`config.mk`:
```
export PLATFORM = asap7
export DESIGN_NAME = branch_resolve
export DESIGN_NICKNAME = d
export VERILOG_FILES = /design/src/rtl/branch_resolve.sv
export SDC_FILE = /design/constraint.sdc
export NUM_CORES = 1
export LEC_CHECK = 0
export CAP_MARGIN = 20
export CORE_MARGIN = 0.5
export CORE_UTILIZATION = 40
export CORNER = BC
export CTS_BUF_LIST = BUFx8_ASAP7_75t_R BUFx16f_ASAP7_75t_R
export DETAILED_ROUTE_END_ITERATION = 7
export DONT_BUFFER_PORTS = 1
export PLACE_DENSITY = 0.68
export SLEW_MARGIN = 20
export SYNTH_ARGS = -nofsm -noshare
export SYNTH_HDL_FRONTEND = slang
export SYNTH_SLANG_ARGS = --single-unit
```
`constraint.sdc`:
```
# times in ps, capacitances in fF
create_clock -name clk -period 594 [get_ports clk]
set_input_delay 59.4 -clock clk [delete_from_list [all_inputs] [get_ports clk]]
set_output_delay 59.4 -clock clk [all_outputs]
set_load 2 [all_outputs]
```
`src/rtl/branch_resolve.sv`:
```
// branch_resolve: evaluates decoded branch conditions one cycle after accept and
// holds a redirect to fetch until it is taken, counting resolved/taken branches.
module branch_resolve #(
   parameter int COND_W = 4,
   parameter int XLEN   = 32,
   parameter int CNT_W  = 16
) (
   input  logic              clk,
   input  logic              rst,
   input  logic              in_valid,
   output logic              in_ready,
   input  logic [COND_W-1:0] in_cond,
   input  logic [XLEN-1:0]   in_a,
   input  logic [XLEN-1:0]   in_b,
   input  logic [XLEN-1:0]   in_pc,
   input  logic [XLEN-1:0]   in_target,
   output logic              redir_valid,
   input  logic              redir_ready,
   output logic [XLEN-1:0]   redir_pc,
   output logic              flush,
   output logic [CNT_W-1:0]  taken_cnt,
   output logic [CNT_W-1:0]  resolve_cnt
);
   typedef enum logic [1:0] {IDLE, EVAL, WAIT} state_t;
   state_t state_q, state_d;
   logic [COND_W-1:0] cond_q, cond_d;
   logic [XLEN-1:0] a_q, a_d, b_q, b_d, tgt_q, tgt_d, pc_q, pc_d;
   logic [XLEN-1:0] redir_pc_q, redir_pc_d;
   logic redir_valid_q, redir_valid_d;
   logic [CNT_W-1:0] taken_cnt_q, taken_cnt_d, resolve_cnt_q, resolve_cnt_d;
   logic eq, lt, taken, is_br, accept;
   // Branch PC is kept only for debug visibility; nothing consumes it.
   logic unused_pc;
   assign unused_pc = ^pc_q;
   always_comb begin
      eq = a_q == b_q;
      lt = $signed(a_q) < $signed(b_q);
      taken = cond_q == COND_W'(1)  ? eq :
              cond_q == COND_W'(2)  ? !eq :
              cond_q == COND_W'(3)  ? lt :
              cond_q == COND_W'(4)  ? !lt :
              cond_q == COND_W'(5)  ? (lt || eq) :
              cond_q == COND_W'(6)  ? !(lt || eq) :
              cond_q == COND_W'(15);
      is_br = (cond_q >= COND_W'(1) && cond_q <= COND_W'(6)) || cond_q == COND_W'(15);
   end
   assign in_ready = state_q == IDLE || (state_q == EVAL && !taken);
   assign accept = in_valid && in_ready;
   assign redir_valid = redir_valid_q;
   assign redir_pc = redir_pc_q;
   assign flush = redir_valid_q && redir_ready;
   assign taken_cnt = taken_cnt_q;
   assign resolve_cnt = resolve_cnt_q;
   always_comb begin
      state_d = state_q;
      cond_d = accept ? in_cond : cond_q;
      a_d = accept ? in_a : a_q;
      b_d = accept ? in_b : b_q;
      tgt_d = accept ? in_target : tgt_q;
      pc_d = accept ? in_pc : pc_q;
      redir_valid_d = redir_valid_q;
      redir_pc_d = redir_pc_q;
      taken_cnt_d = taken_cnt_q;
      resolve_cnt_d = resolve_cnt_q;
      case (state_q)
         IDLE: state_d = accept ? EVAL : IDLE;
         EVAL: begin
            resolve_cnt_d = is_br ? resolve_cnt_q + CNT_W'(1) : resolve_cnt_q;
            taken_cnt_d = taken ? taken_cnt_q + CNT_W'(1) : taken_cnt_q;
            redir_valid_d = taken;
            redir_pc_d = taken ? tgt_q : redir_pc_q;
            state_d = taken ? WAIT : accept ? EVAL : IDLE;
         end
         WAIT: begin
            redir_valid_d = !redir_ready;
            state_d = redir_ready ? IDLE : WAIT;
         end
         default: state_d = IDLE;
      endcase
   end
   always_ff @(posedge clk or posedge rst) begin
      if (rst) begin
         state_q <= IDLE;
         cond_q <= '0;
         a_q <= '0;
         b_q <= '0;
         tgt_q <= '0;
         pc_q <= '0;
         redir_valid_q <= 1'b0;
         redir_pc_q <= '0;
         taken_cnt_q <= '0;
         resolve_cnt_q <= '0;
      end else begin
         state_q <= state_d;
         cond_q <= cond_d;
         a_q <= a_d;
         b_q <= b_d;
         tgt_q <= tgt_d;
         pc_q <= pc_d;
         redir_valid_q <= redir_valid_d;
         redir_pc_q <= redir_pc_d;
         taken_cnt_q <= taken_cnt_d;
         resolve_cnt_q <= resolve_cnt_d;
      end
   end
endmodule

```
==> results.sh, run 1 <==
export IMPL_pin_count_of_the_biggest_net_entering_global_routing=96
export IMPL_diodes=0
export IMPL_core_um2=300
export IMPL_synth_main_ff_cell="DFFASRHQNx1"
export IMPL_critPathSlowestCell="DFFASRHQNx1"
export IMPL_timing_final_setup_violations=0
export IMPL_dr_first_iter_drc_count=199
export IMPL_nFillCells=1459
export IMPL_rsz0062_at_grt="no"
export IMPL_remaining_drc_errors=0
export IMPL_grt_total_usage=0.0763
export IMPL_dpl_cell_count=1044
export IMPL_path_clk_slew_ps=11
export IMPL_flow_area_growth_from_synthesis_pct=19.4
export IMPL_worst_path_dominant_cell_family="compound AO/OA/AOI/OAI gates"
export IMPL_postRouteWirelength_um=2120
export IMPL_die_width_um=18.4
export IMPL_drt_first_pass_iters=3
export IMPL_wire_per_inst_um=1.82
export IMPL_ir_drop_mv=4.35
export IMPL_synthesis_instances=779
export IMPL_critical_path_n_buffers_inverters=1
export IMPL_most_frequent_cell_on_critical_path="OA31x2"
export IMPL_final_instance_count_excl_fill=1167
export IMPL_maxCapViolCount=0
export IMPL_die_height_um=18.4
export IMPL_site_rows=64
export IMPL_fin_worst_skew_ps=8.21
export IMPL_route_detailed_vias_per_inst=6.56
export IMPL_setup_worst_path_start_class="flop"
export IMPL_vias=7655
export IMPL_ys_warn_count=1
export IMPL_final_period_util=0.738
export IMPL_clock_buffer_depth=2
export IMPL_drtAntennaViolNets=0
export IMPL_timing_final_max_slew_violations=0
export IMPL_critical_path_cell_chain="XNOR2x2, OA211x2, AND3x1, AND2x2, AO22x2, OA31x2, OR5x1, OA31x2, BUFx6f, NAND2x1, OA21x2"
export IMPL_power_static_leakage_nw=70.7
export IMPL_clock_tree_htree_level_count=4
export IMPL_finalCriticalPeriod_ps=438
export IMPL_detailed_place_hpwl_um=1480
export IMPL_grt_overflow=0
export IMPL_io_pins=203
export IMPL_buffer_ports_inserted=0
export IMPL_path_class="flop to flop"
export IMPL_wire_length_of_the_first_global_routing_pass_um=3320
export IMPL_holdBufCountCts=19
export IMPL_timing_critical_path_fanout_max=64
export IMPL_tns_ps=0
export IMPL_syn_avg_cell_area_um2=0.156
export IMPL_initial_utilization=0.404
export IMPL_synth_top_area_share=0.523
export IMPL_netlist_top_cells_area="DFFASRHQNx1 52%, OA21x2 8.9%, NAND2x1 7.9%, XNOR2x2 6.0%, INVx1 4.1%"
export IMPL_achievable_frequency_mhz=2280
export IMPL_maxSlewHeadroom=0.473
export IMPL_synth_distinct_cells=41
export IMPL_post_cts_setup_buffers=0
export IMPL_cts_root_buffer="BUFx8"
export IMPL_cts_sink_count=167
export IMPL_cellPowerDensity_nw_per_um2=16600
export IMPL_ys_seq_area_frac=0.523
export IMPL_async_flop_share=1.00
export IMPL_layout_common_cells="167 x DFFASRHQNx1, 167 x TIEHIx1, 112 x INVx1"
export IMPL_first_global_vias=6641
export IMPL_cts_made_buffers=17
export IMPL_routability_congestion=0.553
export IMPL_synth_seq_cells=167
export IMPL_mappedNetlistArea_um2=121
export IMPL_worstSkewPairLatency_ps=63
export IMPL_run_status="finished, final reports clean"
export IMPL_post_route_cells_drive_above_1_share=0.344
export IMPL_final_hold_violation_count=0
export IMPL_hold_path_class="primary input to flop"
export IMPL_critPathMaxStageDelay_ps=53
export IMPL_arrival_ps=484
export IMPL_die_area_um2=339
export IMPL_final_net_count=1162
export IMPL_clock_tree_from_tritoncts="done"
export IMPL_max_slew_worst_pin_slew_ps=169
export IMPL_worstPathRequired_ps=640
export IMPL_cp_end_kind="flop"
export IMPL_ctsResizeCount=0
export IMPL_synth_top_cell_by_area="DFFASRHQNx1"
-- flip-flops by register name, indices dropped and copies added (netlist names) --
name,count
redir_pc,32
tgt_q,32
redir_valid,1
taken_cnt,16
state_q,2
resolve_cnt,16
a_q,32
b_q,32
cond_q,4
-- kinds of logic after synthesis --
family,Yosys count,synth area share
fa+ha+maj,1,0.00108
simple gates,222,0.166
xor+xnor,49,0.0650
compound gates,192,0.182
buf+inv,147,0.0629
other cells,1,0.000361
flops,167,0.523
-- cell type report --
class	count	area, um2	share of cell area
well taps	128	3.73	0.0258
clock buffers	17	5.31	0.0367
inverters	113	4.97	0.0344
clock inverters	15	2.07	0.0143
flip-flops and latches	167	63.3	0.438
multi-input cells	464	50.2	0.347
repair buffers	96	7.74	0.0535
tie cells	167	7.30	0.0505
-- power breakdown --
part | total, mW | leakage [nW] | switching [mW] | internal, mW
Combinational | 1.03 | 44.4 | 0.497 | 0.528
Clock | 0.479 | 6.48 | 0.204 | 0.276
Sequential | 0.892 | 19.8 | 0.195 | 0.697
-- layer usage --
layer / routed length [um] / GRT usage / up-vias / part of all wire
M1: - / - / 2850 / -
M2: 863 / 0.183 / 4267 / 0.41
M3: 979 / 0.138 / 454 / 0.46
M4: 211 / 0.0339 / 84 / 0.099
M5: 66 / 0.0239 / 0 / 0.031
M6: 0 / 0 / 0 / 0
M7: 0 / 0 / - / 0
-- cells in the mapped netlist, drive strengths merged, types with 2 or more instances --
cell type and n:
OR5 3, AO22 10, INV 113, AO21 4, AND2 45, BUF 34, OA21 106, AOI22 4
NOR2 10, OAI21 5, OA211 7, OAI22 3, OA31 3, AO222 3, XNOR2 46, NAND2 110
NOR3 2, OR2 8, AND3 13, AO221 3, AO32 2, AOI21 36, XOR2 3, OA22 2
AND4 10, OR3 11, OR4 7, DFFASRHQN 167, AND5 2
-- path summary, 6_finish.rpt --
path                            slack, ps  depth (start not counted)                startpoint                          end
worst max register to register        156                         11       b_q[29]$_DFFE_PP0P_          a_q[21]$_DFFE_PP0P_
min in group asynchronous              11                          2                       rst  resolve_cnt[15]$_DFFE_PP0P_
worst min register to register         39                          1  redir_pc[24]$_DFFE_PP0P_     redir_pc[24]$_DFFE_PP0P_
max in group asynchronous             451                          4                       rst          b_q[13]$_DFFE_PP0P_
worst min-delay path                    2                          1              in_target[9]         tgt_q[9]$_DFFE_PP0P_
worst max-delay path                  156                         11       b_q[29]$_DFFE_PP0P_          a_q[21]$_DFFE_PP0P_
-- per-stage QoR --
step / hold slack, ps / area (um2) / power [mW] / setup WS [ps] / util
floorplan: 38.0 / 128 / 1.85 / 221 / -
global placement: 38.9 / 130 / 1.90 / 188 / 0.434
detailed placement: 39.4 / 130 / 1.91 / 186 / 0.434
CTS: 0.00915 / 139 / 2.40 / 181 / 0.464
global route: 0.0221 / 145 / 2.49 / 135 / 0.483
finish: 2.48 / 145 / 2.40 / 156 / 0.483
Power figures use the tool's default switching activity.
==> run 2, diff against run 1 <==
- clock period: 594 -> 450 ps (I/O delays scaled with it)
==> run 2 against run 1 <==
Effect of this change: count of clock-buffer cells in the layout rose by 1; flip-flop and latch count did not move; first-iteration DRC count fell by 19%; die area did not move; sequential share of layout area fell by 2.3 points; via count rose by 4.9%; register-to-register slack got worse by 110 ps; clock power rose by 30%; fmax rose by 9.0%; combinational power rose by 57%.
==> results.sh, run 2 (synthesized netlist as in run 1, its figures left out) <==
export IMPL_run_status="finished, final reports clean"
export IMPL_power_static_leakage_nw=76.2
export IMPL_worstSkewPairLatency_ps=61
export IMPL_holdBufCountCts=201
export IMPL_core_um2=300
export IMPL_regToRegSetupSlack_ps=48
export IMPL_setup_worst_path_start_class="flop"
export IMPL_cts_root_buffer="BUFx8"
export IMPL_buffer_ports_inserted=0
export IMPL_finalCriticalPeriod_ps=402
export IMPL_first_global_vias=7642
export IMPL_cts_sink_count=167
export IMPL_cp_end_kind="flop"
export IMPL_max_slew_worst_pin_slew_ps=162
export IMPL_route_detailed_vias_per_inst=6.25
export IMPL_drtAntennaViolNets=0
export IMPL_fin_worst_hold_slack_ps=0.120
export IMPL_top_layer_used="M5"
export IMPL_diodes=0
export IMPL_cellPowerDensity_nw_per_um2=22400
export IMPL_rsz0062_at_grt="no"
export IMPL_postRouteWirelength_um=2250
export IMPL_tns_ps=0
export IMPL_die_area_um2=339
export IMPL_die_width_um=18.4
export IMPL_site_rows=64
export IMPL_initial_utilization=0.404
export IMPL_drt_first_pass_iters=4
export IMPL_grt_total_usage=0.0828
export IMPL_wire_length_of_the_first_global_routing_pass_um=3650
export IMPL_pin_count_of_the_biggest_net_entering_global_routing=65
export IMPL_dpl_instance_area_um2=131
export IMPL_commonest_non_fill_non_tap_cell_in_the_layout="BUFx2"
export IMPL_stdcell_area_um2=153
export IMPL_timing_final_max_slew_violations=0
export IMPL_layout_common_cells="201 x BUFx2, 167 x DFFASRHQNx1, 167 x TIEHIx1"
export IMPL_dpl_cell_count=1051
export IMPL_worstPathRequired_ps=494
export IMPL_io_pins=203
export IMPL_post_cts_setup_buffers=0
export IMPL_reg2reg_from="b_q[29]$_DFFE_PP0P_"
export IMPL_fin_worst_skew_ps=5.85
export IMPL_maxSlewHeadroom=0.492
export IMPL_final_hold_violation_count=0
export IMPL_final_instance_count_excl_fill=1284
export IMPL_path_class="flop to flop"
export IMPL_startpoint="b_q[29]$_DFFE_PP0P_"
export IMPL_post_route_cells_drive_above_1_share=0.409
export IMPL_ctsResizeCount=0
export IMPL_clock_tree_htree_level_count=4
export IMPL_grt_overflow=0
export IMPL_maxCapViolCount=0
export IMPL_achievable_frequency_mhz=2490
export IMPL_clock_tree_from_tritoncts="done"
export IMPL_clock_buffer_depth=2
export IMPL_die_height_um=18.4
export IMPL_remaining_drc_errors=0
export IMPL_ir_drop_mv=5.30
export IMPL_routability_congestion=0.556
export IMPL_wire_per_inst_um=1.75
export IMPL_arrival_ps=445
export IMPL_detailroute_wirelength_m4_um=214
export IMPL_final_net_count=1279
export IMPL_reg2regPathDepth=12
export IMPL_dr_first_iter_drc_count=161
export IMPL_cts_made_buffers=17
export IMPL_final_period_util=0.893
export IMPL_m3RoutedLength_um=1100
export IMPL_timing_final_setup_violations=0
export IMPL_detailed_place_hpwl_um=1530
export IMPL_path_clk_slew_ps=10
export IMPL_flow_area_growth_from_synthesis_pct=26.0
export IMPL_timing_critical_path_fanout_max=34
export IMPL_m2Wirelength_um=856
export IMPL_hold_path_class="primary input to async pin"
export IMPL_vias=8029
-- run 2: cell count changes in the layout (fill, tap and decap cells not counted), sizes merged --
cell,change
CKINVDC,-1
BUF,+118
-- run 2: report_power, final --
part           internal [mW]  switching [mW]  total (mW)  leakage [nW]
registers              0.921           0.260        1.18          19.8
clock network          0.367           0.256       0.623          6.41
logic                  0.894           0.728        1.62          49.9
total                   2.18            1.24        3.42          76.2
-- run 2: stage by stage --
stage	total power [mW]	utilization	setup slack (ps)
2_1_floorplan	2.45	-	91.0
3_3_place_gp	2.53	0.437	72.0
3_5_place_dp	2.54	0.437	69.6
4_1_cts	3.43	0.510	53.1
5_1_grt	3.55	0.510	36.3
6_report	3.42	0.510	48.1
-- run 2: final timing paths --
check | endpoint
max | b_q[1]$_DFFE_PP0P_
min | resolve_cnt[11]$_DFFE_PP0P_
max reg2reg | b_q[1]$_DFFE_PP0P_
min reg2reg | redir_pc[6]$_DFFE_PP0P_
max in group asynchronous | redir_pc[31]$_DFFE_PP0P_
min in group clk | state_q[1]$_DFF_PP0_
-- run 2: worst max-delay path, cell delays in order (launching register included) --
cell and delay (ps):
DFFASRHQNx1 54, XNOR2x2 30, OA211x2 27, AND3x1 22, AND2x2 23, AO22x2 24, OA31x2 18, OR5x1 41
OA31x2 47, BUFx6f 36, NAND2x1 14, OA21x2 17, BUFx2 12
-- run 2: area by class of cell --
type | count | area, um2
Clock inverter | 14 | 1.62
Fill cell | 1485 | 147
Tap cell | 128 | 3.73
Multi-Input combinational cell | 464 | 50.2
Inverter | 113 | 4.97
Sequential cell | 167 | 63.3
Clock buffer | 18 | 5.48
Tie cell | 167 | 7.30
Timing Repair Buffer | 213 | 16.1
-- run 2: layer usage --
metal	vias to the layer above	track usage
M7	-	0
M6	0	0
M5	0	0.0251
M4	87	0.0283
M3	421	0.165
M2	4439	0.189
M1	3082	-
==> run 3, diff against run 2 <==
- HOLD_SLACK_MARGIN: default -> 6.0
- MAX_ROUTING_LAYER: default -> M5
- PLACE_DENSITY: 0.68 -> 0.62
==> run 3 against run 2 <==
Effect of this change: cell count barely moved; largest cell class unchanged; fmax rose by 3.8%; sequential share of layout area fell by 0.059 points; utilization rose by 0.073 points; first-iteration DRC count rose by 32%.
==> results.sh, run 3 (synthesized netlist as in run 1, its figures left out) <==
export IMPL_final_period_util=0.860
export IMPL_worstPathRequired_ps=494
export IMPL_worstSkewPairLatency_ps=61
export IMPL_detailroute_wirelength_m4_um=163
export IMPL_flow_area_growth_from_synthesis_pct=26.2
export IMPL_ctsResizeCount=0
export IMPL_initial_utilization=0.404
export IMPL_timing_critical_path_fanout_max=48
export IMPL_hold_crit_start="in_b[9]"
export IMPL_first_global_vias=7723
export IMPL_core_um2=300
export IMPL_final_net_count=1279
export IMPL_clock_tree_from_tritoncts="done"
export IMPL_diodes=0
export IMPL_timing_final_max_slew_violations=0
export IMPL_hold_path_class="primary input to flop"
export IMPL_arrival_ps=431
export IMPL_remaining_drc_errors=0
export IMPL_nFillCells=1581
export IMPL_rsz0062_at_grt="no"
export IMPL_path_class="flop to flop"
export IMPL_timing_final_setup_violations=0
export IMPL_reg2reg_from="b_q[29]$_DFFE_PP0P_"
export IMPL_cp_end_kind="flop"
export IMPL_buffer_ports_inserted=0
export IMPL_achievable_frequency_mhz=2580
export IMPL_max_slew_worst_pin_slew_ps=143
export IMPL_maxCapViolCount=0
export IMPL_cts_root_buffer="BUFx8"
export IMPL_cts_sink_count=167
export IMPL_maxSlewHeadroom=0.554
export IMPL_startpoint="b_q[29]$_DFFE_PP0P_"
export IMPL_postRouteWirelength_um=2280
export IMPL_die_area_um2=339
export IMPL_fin_worst_skew_ps=6.23
export IMPL_site_rows=64
export IMPL_commonest_non_fill_non_tap_cell_in_the_layout="BUFx2"
export IMPL_post_cts_setup_buffers=0
export IMPL_postLayoutCoreUtil=0.510
export IMPL_final_hold_violation_count=0
export IMPL_finalCriticalPeriod_ps=387
export IMPL_routability_congestion=0.588
export IMPL_io_pins=203
export IMPL_m2Wirelength_um=929
export IMPL_die_width_um=18.4
export IMPL_setup_worst_path_start_class="flop"
export IMPL_tns_ps=0
export IMPL_die_height_um=18.4
export IMPL_grt_overflow=0
export IMPL_cellPowerDensity_nw_per_um2=22300
export IMPL_grt_total_usage=0.109
export IMPL_path_clk_slew_ps=13
export IMPL_clock_tree_htree_level_count=4
export IMPL_wire_length_of_the_first_global_routing_pass_um=3700
export IMPL_wire_per_inst_um=1.78
export IMPL_post_route_cells_drive_above_1_share=0.410
export IMPL_route_detailed_vias_per_inst=6.25
export IMPL_layout_common_cells="203 x BUFx2, 167 x DFFASRHQNx1, 167 x TIEHIx1"
export IMPL_run_status="finished, final reports clean"
export IMPL_pin_count_of_the_biggest_net_entering_global_routing=49
export IMPL_detailed_place_hpwl_um=1550
export IMPL_m3RoutedLength_um=1090
export IMPL_power_static_leakage_nw=76.4
export IMPL_cts_made_buffers=17
export IMPL_drt_first_pass_iters=4
export IMPL_ir_drop_mv=6.19
export IMPL_clock_buffer_depth=2
export IMPL_vias=8014
export IMPL_drtAntennaViolNets=0
export IMPL_dr_first_iter_drc_count=212
run 3: changes by cell type in the layout (fill, tap and decap cells not counted), moves of 2 or more:
cell   before  now
INVx3       2    4
BUFx2     201  203
INVx4       2    4
INVx5       5    3
BUFx3       6    2
INVx2       3    1
run 3: power by group:
group	leakage, nW	internal [mW]	switching [mW]
Combinational	50.2	0.888	0.721
Sequential	19.8	0.920	0.258
Clock	6.40	0.367	0.263
run 3: path summary, 6_finish.rpt:
kind / slack [ps] / end / cells past startpoint
max in group asynchronous: 391 / cond_q[1]$_DFFE_PP0P_ / 3
worst min-delay path: 9 / b_q[9]$_DFFE_PP0P_ / 3
worst min register to register: 39 / redir_pc[15]$_DFFE_PP0P_ / 1
worst max register to register: 63 / a_q[26]$_DFFE_PP0P_ / 12
worst max-delay path: 63 / a_q[26]$_DFFE_PP0P_ / 12
min in group asynchronous: 10 / a_q[31]$_DFFE_PP0P_ / 3
run 3: worst max-delay path: stages (launching register included):
cell and delay (ps):
DFFASRHQNx1 53, XNOR2x2 30, OA211x2 27, AND3x1 22, AND2x2 22, AO22x2 24
OA31x2 18, OR5x1 41, OA31x2 30, BUFx6f 26, NAND2x1 20, OA21x2 18
BUFx2 13
run 3: cell type report:
cell class | instances | area, um2 | share of cell area
inverters | 113 | 4.97 | 0.0325
tie cells | 167 | 7.30 | 0.0478
multi-input cells | 464 | 50.2 | 0.328
well taps | 128 | 3.73 | 0.0244
clock buffers | 18 | 5.48 | 0.0359
clock inverters | 13 | 1.57 | 0.0103
flip-flops and latches | 167 | 63.3 | 0.414
repair buffers | 213 | 16.3 | 0.107
run 3: timing repair:
action | 4_1_cts | 5_1_grt
hold buffers | 203 | 0
setup endpoints to repair | 0 | 0
hold endpoints to repair | 133 | 0
run 3: per-layer routing:
layer / vias up / share of wire / GRT usage
M7: - / 0 / -
M4: 98 / 0.072 / 0.0247
M5: 0 / 0.041 / 0.0281
M1: 3081 / - / -
M3: 347 / 0.48 / 0.161
M2: 4488 / 0.41 / 0.200
M6: 0 / 0 / -
run 3: metrics by stage:
stage / setup WS [ps] / std cells / total power [mW] / cell area, um2 / hold WS [ps]
final: 62.8 / 1283 / 3.42 / 153 / 9.27
after global routing: 54.3 / 1283 / 3.54 / 153 / 7.46
after CTS: 66.3 / 1283 / 3.43 / 153 / 6.96
after detailed placement: 80.5 / 1049 / 2.53 / 131 / 39.4
after global placement: 81.1 / 1048 / 2.52 / 131 / 39.0
after floorplan: 91.0 / 945 / 2.45 / 128 / 38.0
